<file path="config.mk">
export PLATFORM = ihp-sg13g2
export DESIGN_NAME = mine_placer_ctrl
export DESIGN_NICKNAME = d
export VERILOG_FILES = /design/src/rtl/minesweeper_pkg.sv /design/src/rtl/mine_lfsr.sv /design/src/rtl/mine_placer_ctrl.sv
export SDC_FILE = /design/constraint.sdc
export NUM_CORES = 1
export LEC_CHECK = 0
export BUFFER_PORTS_ARGS = -buffer_cell sg13g2_buf_2
export CAP_MARGIN = 20
export CORE_ASPECT_RATIO = 1.5
export CORE_MARGIN = 22
export CORE_UTILIZATION = 35
export CTS_BUF_LIST = sg13g2_buf_8
export CTS_CLUSTER_SIZE = 4
export DETAILED_ROUTE_END_ITERATION = 6
export GPL_ROUTABILITY_DRIVEN = 0
export GPL_TIMING_DRIVEN = 0
export PLACE_DENSITY_LB_ADDON = 0.3
export SYNTH_ARGS = -nofsm -noshare
export SYNTH_HDL_FRONTEND = slang
export SYNTH_SLANG_ARGS = --single-unit
</file>
<file path="constraint.sdc">
create_clock -name clk -period 1.9 [get_ports clk]
set_input_delay 0.19 -clock clk [delete_from_list [all_inputs] [get_ports clk]]
set_output_delay 0.19 -clock clk [all_outputs]
set_load 0.02 [all_outputs]
</file>
<file path="src/rtl/minesweeper_pkg.sv">
// Shared constants, state encoding and board-index helper for the minesweeper
// board setup logic.
package minesweeper_pkg;

  localparam int CELL_W_DEF = 5;
  localparam logic [CELL_W_DEF-1:0] MINE_BIT = CELL_W_DEF'(1 << (CELL_W_DEF - 1));
  localparam logic [15:0] LFSR_TAPS = 16'hB400;
  localparam logic [15:0] SEED0 = 16'hACE1;

  typedef enum logic [2:0] {
    IDLE,
    CLEAR,
    GEN,
    CHECK,
    INC,
    DONE
  } state_e;

  // Row-major linear index of cell (x,y) on a board w cells wide.
  function automatic int cell_idx(input int x, input int y, input int w);
    return y * w + x;
  endfunction

endpackage

</file>
<file path="src/rtl/mine_lfsr.sv">
// 16-bit right-shifting Galois LFSR used to pick candidate mine cells.
// load has priority over step; next_o is the value one step ahead.
module mine_lfsr #(
  parameter logic [15:0] RESET_VAL = 16'hACE1
) (
  input  logic        clk,
  input  logic        reset,
  input  logic        load_i,
  input  logic [15:0] load_val_i,
  input  logic        step_i,
  output logic [15:0] state_o,
  output logic [15:0] next_o
);
  import minesweeper_pkg::*;

  logic [15:0] lfsr_q, lfsr_d;

  assign next_o  = {1'b0, lfsr_q[15:1]} ^ (lfsr_q[0] ? LFSR_TAPS : 16'h0000);
  assign state_o = lfsr_q;

  always_comb begin
    lfsr_d = lfsr_q;
    if (load_i) begin
      lfsr_d = load_val_i;
    end else if (step_i) begin
      lfsr_d = next_o;
    end
  end

  always_ff @(posedge clk or posedge reset) begin
    if (reset) begin
      lfsr_q <= RESET_VAL;
    end else begin
      lfsr_q <= lfsr_d;
    end
  end

endmodule

</file>
<file path="src/rtl/mine_placer_ctrl.sv">
// Board initialisation sequencer: clears every cell, drops numMines mines at
// LFSR-chosen cells (optionally sparing one) and bumps each mine's neighbours.
module mine_placer_ctrl #(
  parameter int          W      = 8,
  parameter int          H      = 8,
  parameter int          CELL_W = 5,
  parameter logic [15:0] SEED0  = minesweeper_pkg::SEED0
) (
  input  logic                   clk,
  input  logic                   reset,
  input  logic                   start,
  input  logic [15:0]            seed,
  input  logic [$clog2(W*H):0]   numMines,
  input  logic                   safeEn,
  input  logic [$clog2(W)-1:0]   safeX,
  input  logic [$clog2(H)-1:0]   safeY,
  output logic [$clog2(W)-1:0]   bReadX,
  output logic [$clog2(H)-1:0]   bReadY,
  input  logic [CELL_W-1:0]      bReadValue,
  output logic                   bWriteEn,
  output logic [$clog2(W)-1:0]   bWriteX,
  output logic [$clog2(H)-1:0]   bWriteY,
  output logic [CELL_W-1:0]      bWriteValue,
  output logic                   bIncAdjacent,
  output logic                   busy,
  output logic                   done,
  output logic                   error
);
  import minesweeper_pkg::*;

  localparam int XW = $clog2(W);
  localparam int YW = $clog2(H);
  localparam int SW = XW + YW;
  localparam int NW = $clog2(W * H) + 1;
  localparam logic [SW-1:0]     SCAN_LAST = '1;
  localparam logic [NW:0]       CELLS     = (NW + 1)'(W * H);
  localparam logic [CELL_W-1:0] MINE_MASK = {1'b1, {(CELL_W - 1){1'b0}}};

  state_e          state_q, state_d;
  logic [SW-1:0]   scan_q, scan_d;
  logic [NW-1:0]   placed_q, placed_d;
  logic [NW-1:0]   num_q, num_d;
  logic            safe_en_q, safe_en_d;
  logic [XW-1:0]   safe_x_q, safe_x_d;
  logic [YW-1:0]   safe_y_q, safe_y_d;
  logic [XW-1:0]   cx_q, cx_d;
  logic [YW-1:0]   cy_q, cy_d;
  logic [XW-1:0]   wx_q, rx_q;
  logic [YW-1:0]   wy_q, ry_q;
  logic            err_q, err_d;

  logic            lfsr_load, lfsr_step;
  logic [15:0]     lfsr_seed, lfsr_next;
  logic [15:0]     lfsr_state_unused;
  logic [15-SW:0]  lfsr_hi_unused;
  logic [NW:0]     limit;
  logic            too_many;
  logic            reject_cell;

  mine_lfsr #(
    .RESET_VAL(SEED0)
  ) u_lfsr (
    .clk       (clk),
    .reset     (reset),
    .load_i    (lfsr_load),
    .load_val_i(lfsr_seed),
    .step_i    (lfsr_step),
    .state_o   (lfsr_state_unused),
    .next_o    (lfsr_next)
  );

  assign lfsr_hi_unused = lfsr_next[15:SW];
  assign lfsr_seed      = (seed == 16'h0000) ? SEED0 : seed;
  assign limit          = CELLS - {{NW{1'b0}}, safeEn};
  assign too_many       = {1'b0, numMines} > limit;
  assign reject_cell    = bReadValue[CELL_W-1] ||
                          (safe_en_q && (cx_q == safe_x_q) && (cy_q == safe_y_q));
  assign busy           = (state_q != IDLE);
  assign error          = err_q;

  always_comb begin
    state_d      = state_q;
    scan_d       = scan_q;
    placed_d     = placed_q;
    num_d        = num_q;
    safe_en_d    = safe_en_q;
    safe_x_d     = safe_x_q;
    safe_y_d     = safe_y_q;
    cx_d         = cx_q;
    cy_d         = cy_q;
    err_d        = 1'b0;
    lfsr_load    = 1'b0;
    lfsr_step    = 1'b0;
    bReadX       = rx_q;
    bReadY       = ry_q;
    bWriteEn     = 1'b0;
    bWriteX      = wx_q;
    bWriteY      = wy_q;
    bWriteValue  = '0;
    bIncAdjacent = 1'b0;
    done         = 1'b0;

    case (state_q)
      IDLE: begin
        if (start) begin
          if (too_many) begin
            err_d = 1'b1;
          end else begin
            num_d     = numMines;
            safe_en_d = safeEn;
            safe_x_d  = safeX;
            safe_y_d  = safeY;
            scan_d    = '0;
            placed_d  = '0;
            lfsr_load = 1'b1;
            state_d   = CLEAR;
          end
        end
      end
      CLEAR: begin
        bWriteEn = 1'b1;
        bWriteX  = scan_q[XW-1:0];
        bWriteY  = scan_q[SW-1:XW];
        scan_d   = scan_q + 1'b1;
        if (scan_q == SCAN_LAST) begin
          state_d = (num_q == '0) ? DONE : GEN;
        end
      end
      GEN: begin
        lfsr_step = 1'b1;
        cx_d      = lfsr_next[XW-1:0];
        cy_d      = lfsr_next[SW-1:XW];
        state_d   = CHECK;
      end
      CHECK: begin
        bReadX = cx_q;
        bReadY = cy_q;
        if (reject_cell) begin
          state_d = GEN;
        end else begin
          // Keep the neighbour count already accumulated in this cell.
          bWriteEn    = 1'b1;
          bWriteX     = cx_q;
          bWriteY     = cy_q;
          bWriteValue = bReadValue | MINE_MASK;
          state_d     = INC;
        end
      end
      INC: begin
        bIncAdjacent = 1'b1;
        bWriteX      = cx_q;
        bWriteY      = cy_q;
        placed_d     = placed_q + 1'b1;
        state_d      = (placed_d == num_q) ? DONE : GEN;
      end
      DONE: begin
        done    = 1'b1;
        state_d = IDLE;
      end
      default: state_d = IDLE;
    endcase
  end

  // Address outputs hold their last driven value outside the access states.
  always_ff @(posedge clk or posedge reset) begin
    if (reset) begin
      state_q   <= IDLE;
      scan_q    <= '0;
      placed_q  <= '0;
      num_q     <= '0;
      safe_en_q <= 1'b0;
      safe_x_q  <= '0;
      safe_y_q  <= '0;
      cx_q      <= '0;
      cy_q      <= '0;
      wx_q      <= '0;
      wy_q      <= '0;
      rx_q      <= '0;
      ry_q      <= '0;
      err_q     <= 1'b0;
    end else begin
      state_q   <= state_d;
      scan_q    <= scan_d;
      placed_q  <= placed_d;
      num_q     <= num_d;
      safe_en_q <= safe_en_d;
      safe_x_q  <= safe_x_d;
      safe_y_q  <= safe_y_d;
      cx_q      <= cx_d;
      cy_q      <= cy_d;
      wx_q      <= bWriteX;
      wy_q      <= bWriteY;
      rx_q      <= bReadX;
      ry_q      <= bReadY;
      err_q     <= err_d;
    end
  end

endmodule
</file>
* Word level (Yosys, flattened, before mapping)
Cells that the tools add are included.
Cells by class: add/sub/neg operators 3, order comparisons 1, eq/ne operators 12, multiplexer cells 36, bitwise gates (word level) 2, reduce and logical (&&, ||, !) cells 14
Operators by type and width (number):
- two-way mux 16 bit | 4
- two-way mux 3 bit | 10
- case mux 3 bit (3 select lines) | 2
- zero test 16 bit | 1
- XOR 15 x 16 -> 16 bit | 1
- case mux 3 bit (5 select lines) | 1
- two-way mux 7 bit | 2
- case mux 7 bit (2 select lines) | 1
- two-way mux 6 bit | 2
- case mux 6 bit (2 select lines) | 1
- AND reduction 3 bit | 4
- two-way mux 1 bit | 10
- two-way mux 5 bit | 2
- greater-than comparator 7 x 8 -> 1 bit | 1
- subtractor 7 x 1 -> 8 bit (first input constant) | 1
- adder 7 x 1 -> 7 bit (second input constant) | 1
- equality test 7 bit | 1
- zero test 7 bit | 1
- adder 6 x 1 -> 6 bit (second input constant) | 1
- equality test 3 x 2 -> 1 bit (second input constant) | 2
- equality test 3 bit | 2
- equality test 3 bit (second input constant) | 2
- equality test 6 bit (second input constant) | 1
- != test 2 bit (second input constant) | 3
- other kinds (8) | 11
Word-level totals: register bits after elaboration 65, bits of input ports 38, output and inout bits 22, word-level logic and storage cells 83

* Logic depth before layout (Yosys ltp)
Gate-level depths: netlist (run 1).
word-level depth 6, gate-level depth with buffers 8

* Cells and area by module
A second synthesis (run 1) with hierarchy kept.
Second synthesis, totals: cell total of the unflattened synthesis 371, area, all modules 6346.4 µm²
Modules (own cells, without submodules):
- mine_placer_ctrl | instances 1, cells an instance 263, area each 4669.9 µm², sequential area each 2400.5 µm²
- mine_lfsr | instances 1, cells an instance 108, area each 1676.5 µm², sequential area each 783.8 µm²

* Worst setup path after synthesis (run 1)
OpenSTA, ideal clock, no wires.
path type flip-flop to output port, start register cy_q[2], end output port bWriteX[0], arrival time 1149 ps, slack 561 ps, cell stages (with the launch flop) 7, cell sequence dfrbpq_1 xnor2_1 nand4_1 o21ai_1 o21ai_1 nand2b_2 o21ai_1
Between the ends: cells in the longest elaborated chain, start to end 5
RTL lines:
- start, declared | RTL line mine_placer_ctrl.sv:47 | logic [YW-1:0] cy_q, cy_d;
- start signal, assigned | RTL line mine_placer_ctrl.sv:190 | cy_q <= cy_d;
- equality test 3 bit | RTL line mine_placer_ctrl.sv:77 | (safe_en_q && (cx_q == safe_x_q) && (cy_q == safe_y_q));
- logical AND 1 bit | RTL line mine_placer_ctrl.sv:77
- logical OR 1 bit | RTL line mine_placer_ctrl.sv:76 | assign reject_cell = bReadValue[CELL_W-1] ||
- two-way mux 3 bit | RTL line mine_placer_ctrl.sv:138 | if (reject_cell) begin
- case mux 3 bit (3 select lines) | RTL line mine_placer_ctrl.sv:103 | case (state_q)
- end, declared | RTL line mine_placer_ctrl.sv:21 | output logic [$clog2(W)-1:0] bWriteX,
Every way passes these cells.

* Final worst setup path (run 1)
start register state_q[0], end output port bWriteY[0]
Between the ends: cells in the longest elaborated chain, start to end 2, elaborated cells on any way between the ends 4, those cells by class eq/ne: 3; mux: 1
RTL lines:
- start, declared | RTL line mine_placer_ctrl.sv:39 | state_e state_q, state_d;
- start signal, assigned | RTL line mine_placer_ctrl.sv:182 | state_q <= state_d;
- equality test 3 bit (tied with other cells) | RTL line mine_placer_ctrl.sv:103
- case mux 3 bit (3 select lines) (*) | RTL line mine_placer_ctrl.sv:103
- end, declared | RTL line mine_placer_ctrl.sv:22 | output logic [$clog2(H)-1:0] bWriteY,
Mark *: on every way between the ends. The rest lies on a longest branch, timed or not.

==> results of run 1 <==
-- cell type report --
cell class	instances	area, sq um	area share, %
Multi-Input combinational cell	231	2430	34.5
Timing Repair Buffer	84	722	10.3
Buffer	12	116	1.65
Clock inverter	15	81.6	1.16
Inverter	19	105	1.49
Sequential cell	65	3180	45.2
Clock buffer	17	401	5.69
-- where the power goes --
part           internal [mW]  switching [mW]  total, mW
Sequential              2.66           0.292       2.95
Clock                  0.673           0.409       1.08
Combinational          0.715           0.801       1.52
-- layer usage --
layer	GRT usage, %	wire length [um]
Metal5	0	0
Metal3	8.60	5100
Metal4	0	288
Metal2	15.3	6980
-- what timing repair did --
item                       in CTS  in global routing
hold endpoints to repair        0                  0
pin swaps                       1                  1
setup endpoints to repair       6                 14
setup buffers                   2                  2
resized for setup               0                  2
gates cloned                    0                  0
-- critical path: cells and delay by family, from the launching register on --
kind / cells / cell delay (ns)
AOI/OAI and AO/OA: 2 / 0.20
DFF: 1 / 0.21
and+or+nand+nor: 1 / 0.12
buffers and inverters: 6 / 0.80
-- synth_stat cells --
cell type	number
a21o_1	11
a21oi_1	18
a221oi_1	4
a22oi_1	10
and2_1	11
and3_1	3
and4_1	1
buf_1	5
buf_2	4
buf_4	3
dfrbpq_1	65
inv_1	18
inv_2	1
mux2_1	20
mux2_2	1
nand2_1	23
nand2_2	2
nand2b_1	5
nand2b_2	1
nand3_1	7
nand3b_1	6
nand4_1	3
nor2_1	24
nor2b_1	10
nor3_1	3
nor4_1	6
o21ai_1	46
or4_1	1
xnor2_1	12
xor2_1	3
-- state kept, by name, summed over array words and instances (netlist names) --
name            flops
cx_q                3
cy_q                3
error               1
num_q               7
placed_q            7
rx_q                3
ry_q                3
safe_en_q           1
safe_x_q            3
safe_y_q            3
scan_q              6
state_q             3
u_lfsr.state_o     16
wx_q                3
wy_q                3
-- kinds of logic (layout without fill, tap and decap cells) --
logic type	Yosys count	after routing	synth area share, %
and+or+nand+nor	106	106	16.2
muxes	21	21	6.56
DFF	65	65	54.5
AOI/OAI and AO/OA	89	89	15.2
buffers and inverters	31	147	3.79
xor gates and xnor gates	15	15	3.73
-- how the worst min path moves through the flow --
stage / from / end / slack, ns / cells past startpoint
2_1_floorplan: u_lfsr.state_o[8] / u_lfsr.state_o[8] / 0.26 / 2
3_3_place_gp: u_lfsr.state_o[8] / u_lfsr.state_o[8] / 0.28 / 2
3_5_place_dp: u_lfsr.state_o[8] / u_lfsr.state_o[8] / 0.29 / 2
4_1_cts: seed[12] / u_lfsr.state_o[12] / 0.12 / 3
5_1_grt: seed[12] / u_lfsr.state_o[12] / 0.12 / 3
6_report: seed[12] / u_lfsr.state_o[12] / 0.13 / 3
-- per-stage QoR --
stage	hold slack [ns]	util [%]	TNS, ns	std cells
CTS	0.120	43.1	0	441
global placement	0.279	39.1	-7.73	386
floorplan	0.264	-	0	327
global route	0.115	43.2	0	443
detailed placement	0.285	40.1	0	407
finish	0.132	43.2	0	443
==> results.txt, run 1 <==
largest fanout on the critical path: 8
hold buffer count at CTS: 0
worst-case clock buffer depth: 2
relative slew slack: 84.4%
Initial Util: 35.8%
CP Launch Type: flip-flop
syn_nets: 365
Worst R2R Path Depth: 8
Well-Tap Cells: 0
Worst EP required: 1.71 ns
final setup margin: 0.150 ns
WP data arrival: 1.56 ns
Max IR drop VDD: 4.51 mV
violated checks: fanout limit
GRT Util Overall: 5.80%
DP HPWL: 9.75 mm
Final Cycle Share: 92.1%
Routed Antenna Nets: 0
area grow syn2layout: 20.6%
largest net degree at the start of global routing: 17
Layout Nets: 468
CTS root buf: buf_8
r2r startpoint: state_q[2]
PnR Total Power: 5.55 mW
TritonCTS clock tree: built
Final Instance Area: 0.00704 sq mm
num ports: 60
status: finished, violations left
fmax: 571 MHz
CP endpoint: bWriteY[0]
commonest cells after routing, fill and taps aside: buf_2, dfrbpq_1, o21ai_1
Yosys cell types: 30
DR vias: 2722
Final Hold Vio Count: 0
Yosys warning total: 1
drt first pass iters: 4
most used cell, CP: buf_1
initial antenna violation count: 0
Avg Inst Size Synth: 17.9 sq um
core box area: 0.0163 sq mm
DRC Markers: 0
worst-path cell chain: buf_4 -> buf_1 -> and2_1 -> buf_2 -> buf_1 -> buf_1 -> a22oi_1 -> o21ai_1 -> buf_2
flop and latch count out of synthesis: 65
final setup skew: 0.00304 ns
largest stage delay on the critical path: 0.21 ns
# fillers: 1032
final setup vio count: 0
pwr dens: 788 mW/mm^2
Num CTS Buffers: 17
vias in the first global route: 2834
Routed wire per std cell: 27.9 um
synth top area cells: dfrbpq_1, o21ai_1, mux2_1
H-tree depth: 4
register-to-register setup slack: 0.20 ns
slowest library cell on the worst path: dfrbpq_1
Seq/Total Area, Yosys: 54.5%
Worst Max-Slew Pin Slew: 0.392 ns
Yosys top cell by area: dfrbpq_1
DIE HEIGHT: 202 um
fin crit period: 1.75 ns
Worst R2R End: safe_en_q
drt total wl: 12.4 mm
RSZ-0062 raised after global routing: false
top-area cell type share of the netlist area: 54.5%
Reg clk slew, reported paths: 0.03 ns
Post-Syn Instances: 327
Leak: 609 nW
placed cell area: 0.00653 sq mm
Die Wd: 149 um
row count: 41
Placement Setup Slack: 0.00485 ns
Critical Path End Type: primary output
pins over their fanout limit: 1
ant diodes: 0
clock latency on the worst-skew pair: 0.23 ns
Worst Hold Class: input port to flip-flop
Sink Count: 65
Worst Setup SP: state_q[0]
share of layout cells above drive strength 1: 20.5%
vias per inst: 6.14
commonest non-fill, non-tap cell in the layout: buf_2
global-route wire length before repair: 18.8 mm
Final Max Tran Viols: 0
Mapped Area: 0.00584 sq mm
GR Overflow Total: 0
critical path class: flip-flop to primary output
max_cap viols: 0
Die Area: 0.0302 sq mm
PortBufs: 59
DRC marker count from the first detailed-route iteration: 104
No activity file was read; power rests on OpenSTA's default activity.
==> run 2: changes to the inputs <==
CORE_ASPECT_RATIO = 0.5   (was 1.5)
SETUP_SLACK_MARGIN = 0.2   (was default)
==> run 2 against run 1 <==
Effect of this change: the run still ends with fanout limit unresolved; cell count grew 1.6%; largest cell class unchanged; core utilization increased by 1.7 points; critical path depth down 2; clock skew grew 0.0029 ns; cell area increased by 1.2%; largest power group unchanged.
==> results.txt, run 2 (synthesis gave the netlist of run 1 again) <==
status: finished, violations left (unchanged)
violated checks: fanout limit (unchanged)
number of flip-flops in the largest register: 16 (unchanged)
WP data arrival: 1.39 ns (was 1.56 ns)
critical path class: flip-flop to primary output (unchanged)
Layout Nets: 475 (was 468)
num ports: 60 (unchanged)
Max IR drop VDD: 15.7 mV (was 4.51 mV)
final setup vio count: 0 (unchanged)
GRT Util Overall: 5.36% (was 5.80%)
routed wl Metal3: 5.07 mm (was 5.10 mm)
Cells after DPL: 408 (was 407)
Clk network pwr share: 19.5% (about the same)
Final Instance Area: 0.00713 sq mm (was 0.00704 sq mm)
Logic pwr share: 27.8% (was 27.3%)
PortBufs: 59 (unchanged)
commonest non-fill, non-tap cell in the layout: buf_2 (unchanged)
Final Max Tran Viols: 0 (unchanged)
largest stage delay on the critical path: 0.20 ns (was 0.21 ns)
DR vias: 2609 (was 2722)
Critical Path End Type: primary output (unchanged)
commonest cells after routing, fill and taps aside: buf_2, dfrbpq_1, o21ai_1 (unchanged)
Reg clk slew, reported paths: 0.03 ns (about the same)
CP Launch Type: flip-flop (unchanged)
vias per inst: 5.80 (was 6.14)
sequential share of power: 52.8% (was 53.2%)
H-tree depth: 4 (unchanged)
# fillers: 956 (was 1032)
relative slew slack: 84.9% (was 84.4%)
Final Cycle Share: 83.1% (was 92.1%)
GR Overflow Total: 0 (unchanged)
most used cell, CP: o21ai_1 (was buf_1)
fmax: 633 MHz (was 571 MHz)
Routed Antenna Nets: 0 (unchanged)
worst-case clock buffer depth: 2 (unchanged)
Worst Max-Slew Pin Slew: 0.379 ns (was 0.392 ns)
Sink Count: 65 (unchanged)
max_cap viols: 0 (unchanged)
CTS root buf: buf_8 (unchanged)
Setup TNS Final: 0 ns (unchanged)
Die Area: 0.0307 sq mm (was 0.0302 sq mm)
clock latency on the worst-skew pair: 0.23 ns (about the same)
largest fanout on the critical path: 6 (was 8)
pins over their fanout limit: 1 (unchanged)
global-route wire length before repair: 18.4 mm (was 18.8 mm)
Die Wd: 227 um (was 149 um)
ant diodes: 0 (unchanged)
area grow syn2layout: 22.1% (was 20.6%)
Net Sw Frac: 26.7% (was 27.1%)
initial antenna violation count: 0 (unchanged)
worst-path cell chain: xnor2_1 -> nand4_1 -> o21ai_1 -> o21ai_1 -> nand2b_2 -> o21ai_1 -> buf_2 (was buf_4 -> buf_1 -> and2_1 -> buf_2 -> buf_1 -> buf_1 -> a22oi_1 -> o21ai_1 -> buf_2)
DP HPWL: 9.14 mm (was 9.75 mm)
Final Hold Vio Count: 0 (unchanged)
Internal: 4.10 mW (was 4.05 mW)
slowest library cell on the worst path: dfrbpq_2 (was dfrbpq_1)
DIE HEIGHT: 135 um (was 202 um)
Hold Path Stages: 3 (unchanged)
DRC Markers: 0 (unchanged)
WL Metal4: 136 um (was 288 um)
Initial Util: 36.8% (was 35.8%)
pwr dens: 784 mW/mm^2 (was 788 mW/mm^2)
post-route insts no fill: 450 (was 443)
RSZ-0062 raised after global routing: true (was false)
Worst EP required: 1.71 ns (about the same)
Leak: 585 nW (was 609 nW)
CP Depth: 7 (was 9)
row count: 23 (was 41)
vias in the first global route: 2707 (was 2834)
hold buffer count at CTS: 0 (unchanged)
largest net degree at the start of global routing: 17 (unchanged)
share of layout cells above drive strength 1: 23.1% (was 20.5%)
Num CTS Buffers: 17 (unchanged)
drt total wl: 12.0 mm (was 12.4 mm)
Metal2 Routed Length: 6.80 mm (was 6.98 mm)
placed cell area: 0.00653 sq mm (about the same)
drt first pass iters: 4 (unchanged)
P_sw: 1.49 mW (was 1.50 mW)
Well-Tap Cells: 0 (unchanged)
fin crit period: 1.58 ns (was 1.75 ns)
TritonCTS clock tree: built (unchanged)
core box area: 0.0159 sq mm (was 0.0163 sq mm)
cell family with most CP delay: compound AO/OA/AOI/OAI gates (was buffers and inverters)
CP Buf/Inv Count: 1 (was 6)
Worst Hold Class: input port to flip-flop (unchanged)
final setup skew: 0.00592 ns (was 0.00304 ns)
Routed wire per std cell: 26.7 um (was 27.9 um)
DRC marker count from the first detailed-route iteration: 169 (was 104)
Worst R2R Path Depth: 8 (unchanged)
-- run 2: worst register-to-register path, delay by kind of cell (launching register included) --
| kind | cells | stage delay [ns] |
|---|---|---|
| buffers and inverters | 4 | 0.57 |
| and+or+nand+nor | 3 | 0.46 |
| DFF | 1 | 0.25 |
| muxes | 1 | 0.19 |
-- run 2: layer usage --
metal | up-vias | GRT usage (%) | part of all wire (%)
Metal5 | - | 0 | 0
Metal4 | 0 | 0 | 1.1
Metal3 | 31 | 8.07 | 42
Metal2 | 1153 | 14.2 | 57
Metal1 | 1425 | - | -
-- run 2: power groups by stage --
stage	clock [mW]	combinational [mW]	sequential, mW
final	1.09	1.55	2.95
after detailed placement	0	1.49	2.97
after CTS	1.11	1.51	2.95
after global placement	0	1.43	2.97
after floorplan	0	1.07	2.87
after global routing	1.16	1.72	3.00
-- run 2: final cells by class --
| type | count | area, sq um | share of cell area, % |
|---|---|---|---|
| multi-input combinational | 231 | 2440 | 34.3 |
| clock buffer | 17 | 401 | 5.62 |
| inverter | 19 | 105 | 1.48 |
| buffer | 12 | 116 | 1.63 |
| timing repair buffer | 91 | 786 | 11.0 |
| sequential | 65 | 3200 | 44.8 |
| clock inverter | 15 | 81.6 | 1.15 |
-- run 2: repair_timing --
action,CTS,global route
pin swaps,2,5
setup buffers,2,8
hold endpoints to repair,0,0
gates cloned,0,0
endpoints found under the setup margin,19,13
gates resized for setup,4,13
-- run 2: final timing paths --
path	startpoint	endpoint	slack, ns
max	cx_q[2]	bWriteY[0]	0.32
min	seed[1]	u_lfsr.state_o[1]	0.13
max reg2reg	state_q[1]	safe_y_q[1]	0.32
min reg2reg	u_lfsr.state_o[8]	u_lfsr.state_o[8]	0.30
max in group asynchronous	reset	ry_q[0]	0.96
min in group asynchronous	reset	ry_q[1]	0.38
-- run 2: per-stage QoR --
step | util [%] | power, mW | setup slack (ns) | hold slack (ns)
2_1_floorplan | - | 3.94 | 0.365 | 0.264
3_3_place_gp | 40.2 | 4.40 | -0.127 | 0.277
3_5_place_dp | 41.2 | 4.46 | 0.133 | 0.285
4_1_cts | 44.4 | 5.57 | 0.205 | 0.119
5_1_grt | 45.0 | 5.88 | 0.197 | 0.114
6_report | 45.0 | 5.59 | 0.321 | 0.127
==> run 3: changes to the inputs <==
clock period = 1.43 ns   (was 1.9 ns; I/O delays follow)
==> run 3 against run 2 <==
Effect of this change: the flow finishes with violations (fanout limit, setup timing); first-iteration DRC count decreased by 27%; clock power increased by 33%; clock skew down 0.0019 ns; critical path depth grew 1; core utilization grew 4.7 points.
==> results.txt, run 3 (synthesis gave the netlist of run 1 again) <==
DRC Markers: 0 (unchanged)
register-to-register setup slack: 0.12 ns (was 0.32 ns)
CP Launch Type: flip-flop (unchanged)
Final Max Tran Viols: 0 (unchanged)
post-layout util: 49.7% (was 45.0%)
CP endpoint: bWriteX[2] (was bWriteY[0])
CTS root buf: buf_8 (unchanged)
area grow syn2layout: 34.9% (was 22.1%)
DR vias: 2757 (was 2609)
drt total wl: 12.7 mm (was 12.0 mm)
r2r startpoint: state_q[1] (unchanged)
fin crit period: 1.48 ns
share of layout cells above drive strength 1: 28.9% (was 23.1%)
Die Area: 0.0307 sq mm (unchanged)
Well-Tap Cells: 0 (unchanged)
Final Hold Vio Count: 0 (unchanged)
largest fanout on the critical path: 6 (unchanged)
global-route wire length before repair: 18.7 mm (was 18.4 mm)
fmax: 675 MHz
TritonCTS clock tree: built (unchanged)
WP data arrival: 1.34 ns (was 1.39 ns)
GR Overflow Total: 0 (unchanged)
num ports: 60 (unchanged)
violated checks: fanout limit, setup timing (was fanout limit)
final setup vio count: 6 (was 0)
worst-case clock buffer depth: 2 (unchanged)
area occupied by multi-input gates: 0.00249 sq mm (was 0.00244 sq mm)
Num CTS Buffers: 17 (unchanged)
max_cap viols: 0 (unchanged)
placed cell area: 0.00654 sq mm (was 0.00653 sq mm)
pins over their fanout limit: 1 (unchanged)
number of flip-flops in the largest register: 16 (unchanged)
Worst R2R Path Depth: 10 (was 8)
Worst Hold Class: input port to flip-flop (unchanged)
RSZ-0062 raised after global routing: true (unchanged)
pwr dens: 993 mW/mm^2 (was 784 mW/mm^2)
Final Instance Area: 0.00787 sq mm (was 0.00713 sq mm)
Routed wire per std cell: 26.5 um (was 26.7 um)
GRT Util Overall: 5.51% (was 5.36%)
vias in the first global route: 2806 (was 2707)
Worst R2R End: safe_y_q[0] (was safe_y_q[1])
status: finished, violations left (unchanged)
commonest non-fill, non-tap cell in the layout: buf_2 (unchanged)
Reg clk slew, reported paths: 0.03 ns (about the same)
commonest cells after routing, fill and taps aside: buf_2, dfrbpq_1, buf_1 (was buf_2, dfrbpq_1, o21ai_1)
initial antenna violation count: 0 (unchanged)
Placement Setup Slack: -0.311 ns (was 0.133 ns)
DRC marker count from the first detailed-route iteration: 124 (was 169)
PortBufs: 59 (unchanged)
DP HPWL: 9.18 mm (was 9.14 mm)
Max IR drop VDD: 8.91 mV (was 15.7 mV)
DIE HEIGHT: 135 um (unchanged)
PnR Total Power: 7.82 mW (was 5.59 mW)
Routed Antenna Nets: 0 (unchanged)
row count: 23 (unchanged)
critical path class: flip-flop to primary output (unchanged)
# fillers: 909 (was 956)
largest net degree at the start of global routing: 17 (unchanged)
Layout Nets: 506 (was 475)
drt first pass iters: 4 (unchanged)
Worst Setup SP: cx_q[0] (was cx_q[2])
final setup skew: 0.00398 ns (was 0.00592 ns)
vias per inst: 5.73 (was 5.80)
relative slew slack: 84.3% (was 84.9%)
hold buffer count at CTS: 0 (unchanged)
Initial Util: 36.8% (unchanged)
core box area: 0.0159 sq mm (unchanged)
Final Cycle Share: 104%
Worst Max-Slew Pin Slew: 0.395 ns (was 0.379 ns)
Worst EP required: 1.29 ns (was 1.71 ns)
ant diodes: 0 (unchanged)
Leak: 559 nW (was 585 nW)
final setup margin: -0.0519 ns (was 0.321 ns)
Die Wd: 227 um (unchanged)
clock latency on the worst-skew pair: 0.23 ns (about the same)
Reg area: 0.00321 sq mm (was 0.00320 sq mm)
Critical Path End Type: primary output (unchanged)
H-tree depth: 4 (unchanged)
Sink Count: 65 (unchanged)
==> run 3: cell types whose count changed in the layout (fill, tap and decap cells not counted), sizes merged <==
cell,delta
buf,+31
==> run 3: worst min path at each step <==
| stage | start | endpoint | slack, ns | depth (start not counted) |
|---|---|---|---|---|
| 2_1_floorplan | seed[12] | u_lfsr.state_o[12] | 0.24 | 2 |
| 3_5_place_dp | u_lfsr.state_o[8] | u_lfsr.state_o[8] | 0.28 | 2 |
| 5_1_grt | seed[1] | u_lfsr.state_o[1] | 0.07 | 3 |
| 4_1_cts | seed[1] | u_lfsr.state_o[1] | 0.07 | 3 |
| 6_report | seed[1] | u_lfsr.state_o[1] | 0.08 | 3 |
| 3_3_place_gp | u_lfsr.state_o[8] | u_lfsr.state_o[8] | 0.28 | 2 |
==> run 3: repair_timing <==
item | 4_1_cts | 5_1_grt
gates cloned | 0 | 0
resized for setup | 40 | 43
setup endpoints to repair | 68 | 52
pin swaps | 15 | 20
setup buffers | 18 | 23
hold endpoints to repair | 0 | 0
==> run 3: area by class of cell <==
type,count,area share (%)
Buffer,12,2.86
Clock buffer,17,5.09
Clock inverter,15,1.04
Inverter,19,1.36
Multi-Input combinational cell,231,31.6
Sequential cell,65,40.8
Timing Repair Buffer,122,17.3
==> run 3: power breakdown <==
part	total, mW	internal (mW)	switching [mW]
Clock	1.45	0.895	0.554
Sequential	3.91	3.57	0.347
Combinational	2.46	1.28	1.17
==> run 3: through the flow <==
stage / hold slack, ns / instances / setup TNS (ns)
5_1_grt: 0.0683 / 481 / -1.30
3_3_place_gp: 0.277 / 386 / -1.36
6_report: 0.0836 / 481 / -0.271
3_5_place_dp: 0.278 / 408 / -5.95
4_1_cts: 0.0708 / 458 / -0.512
2_1_floorplan: 0.239 / 327 / 0
==> run 3: worst max-delay path, stage by stage (launching register included) <==
cell      delay (ns)
dfrbpq_2        0.20
xnor2_1         0.09
nand4_1         0.11
o21ai_1         0.16
o21ai_1         0.11
buf_1           0.13
a22oi_1         0.13
o21ai_1         0.07
buf_2           0.11
==> run 3: metal layers <==
metal	track usage, %	vias to the layer above	routed length (um)
Metal5	0	-	0
Metal1	-	1493	-
Metal2	14.6	1214	7330
Metal3	8.27	50	5050
Metal4	0	0	341
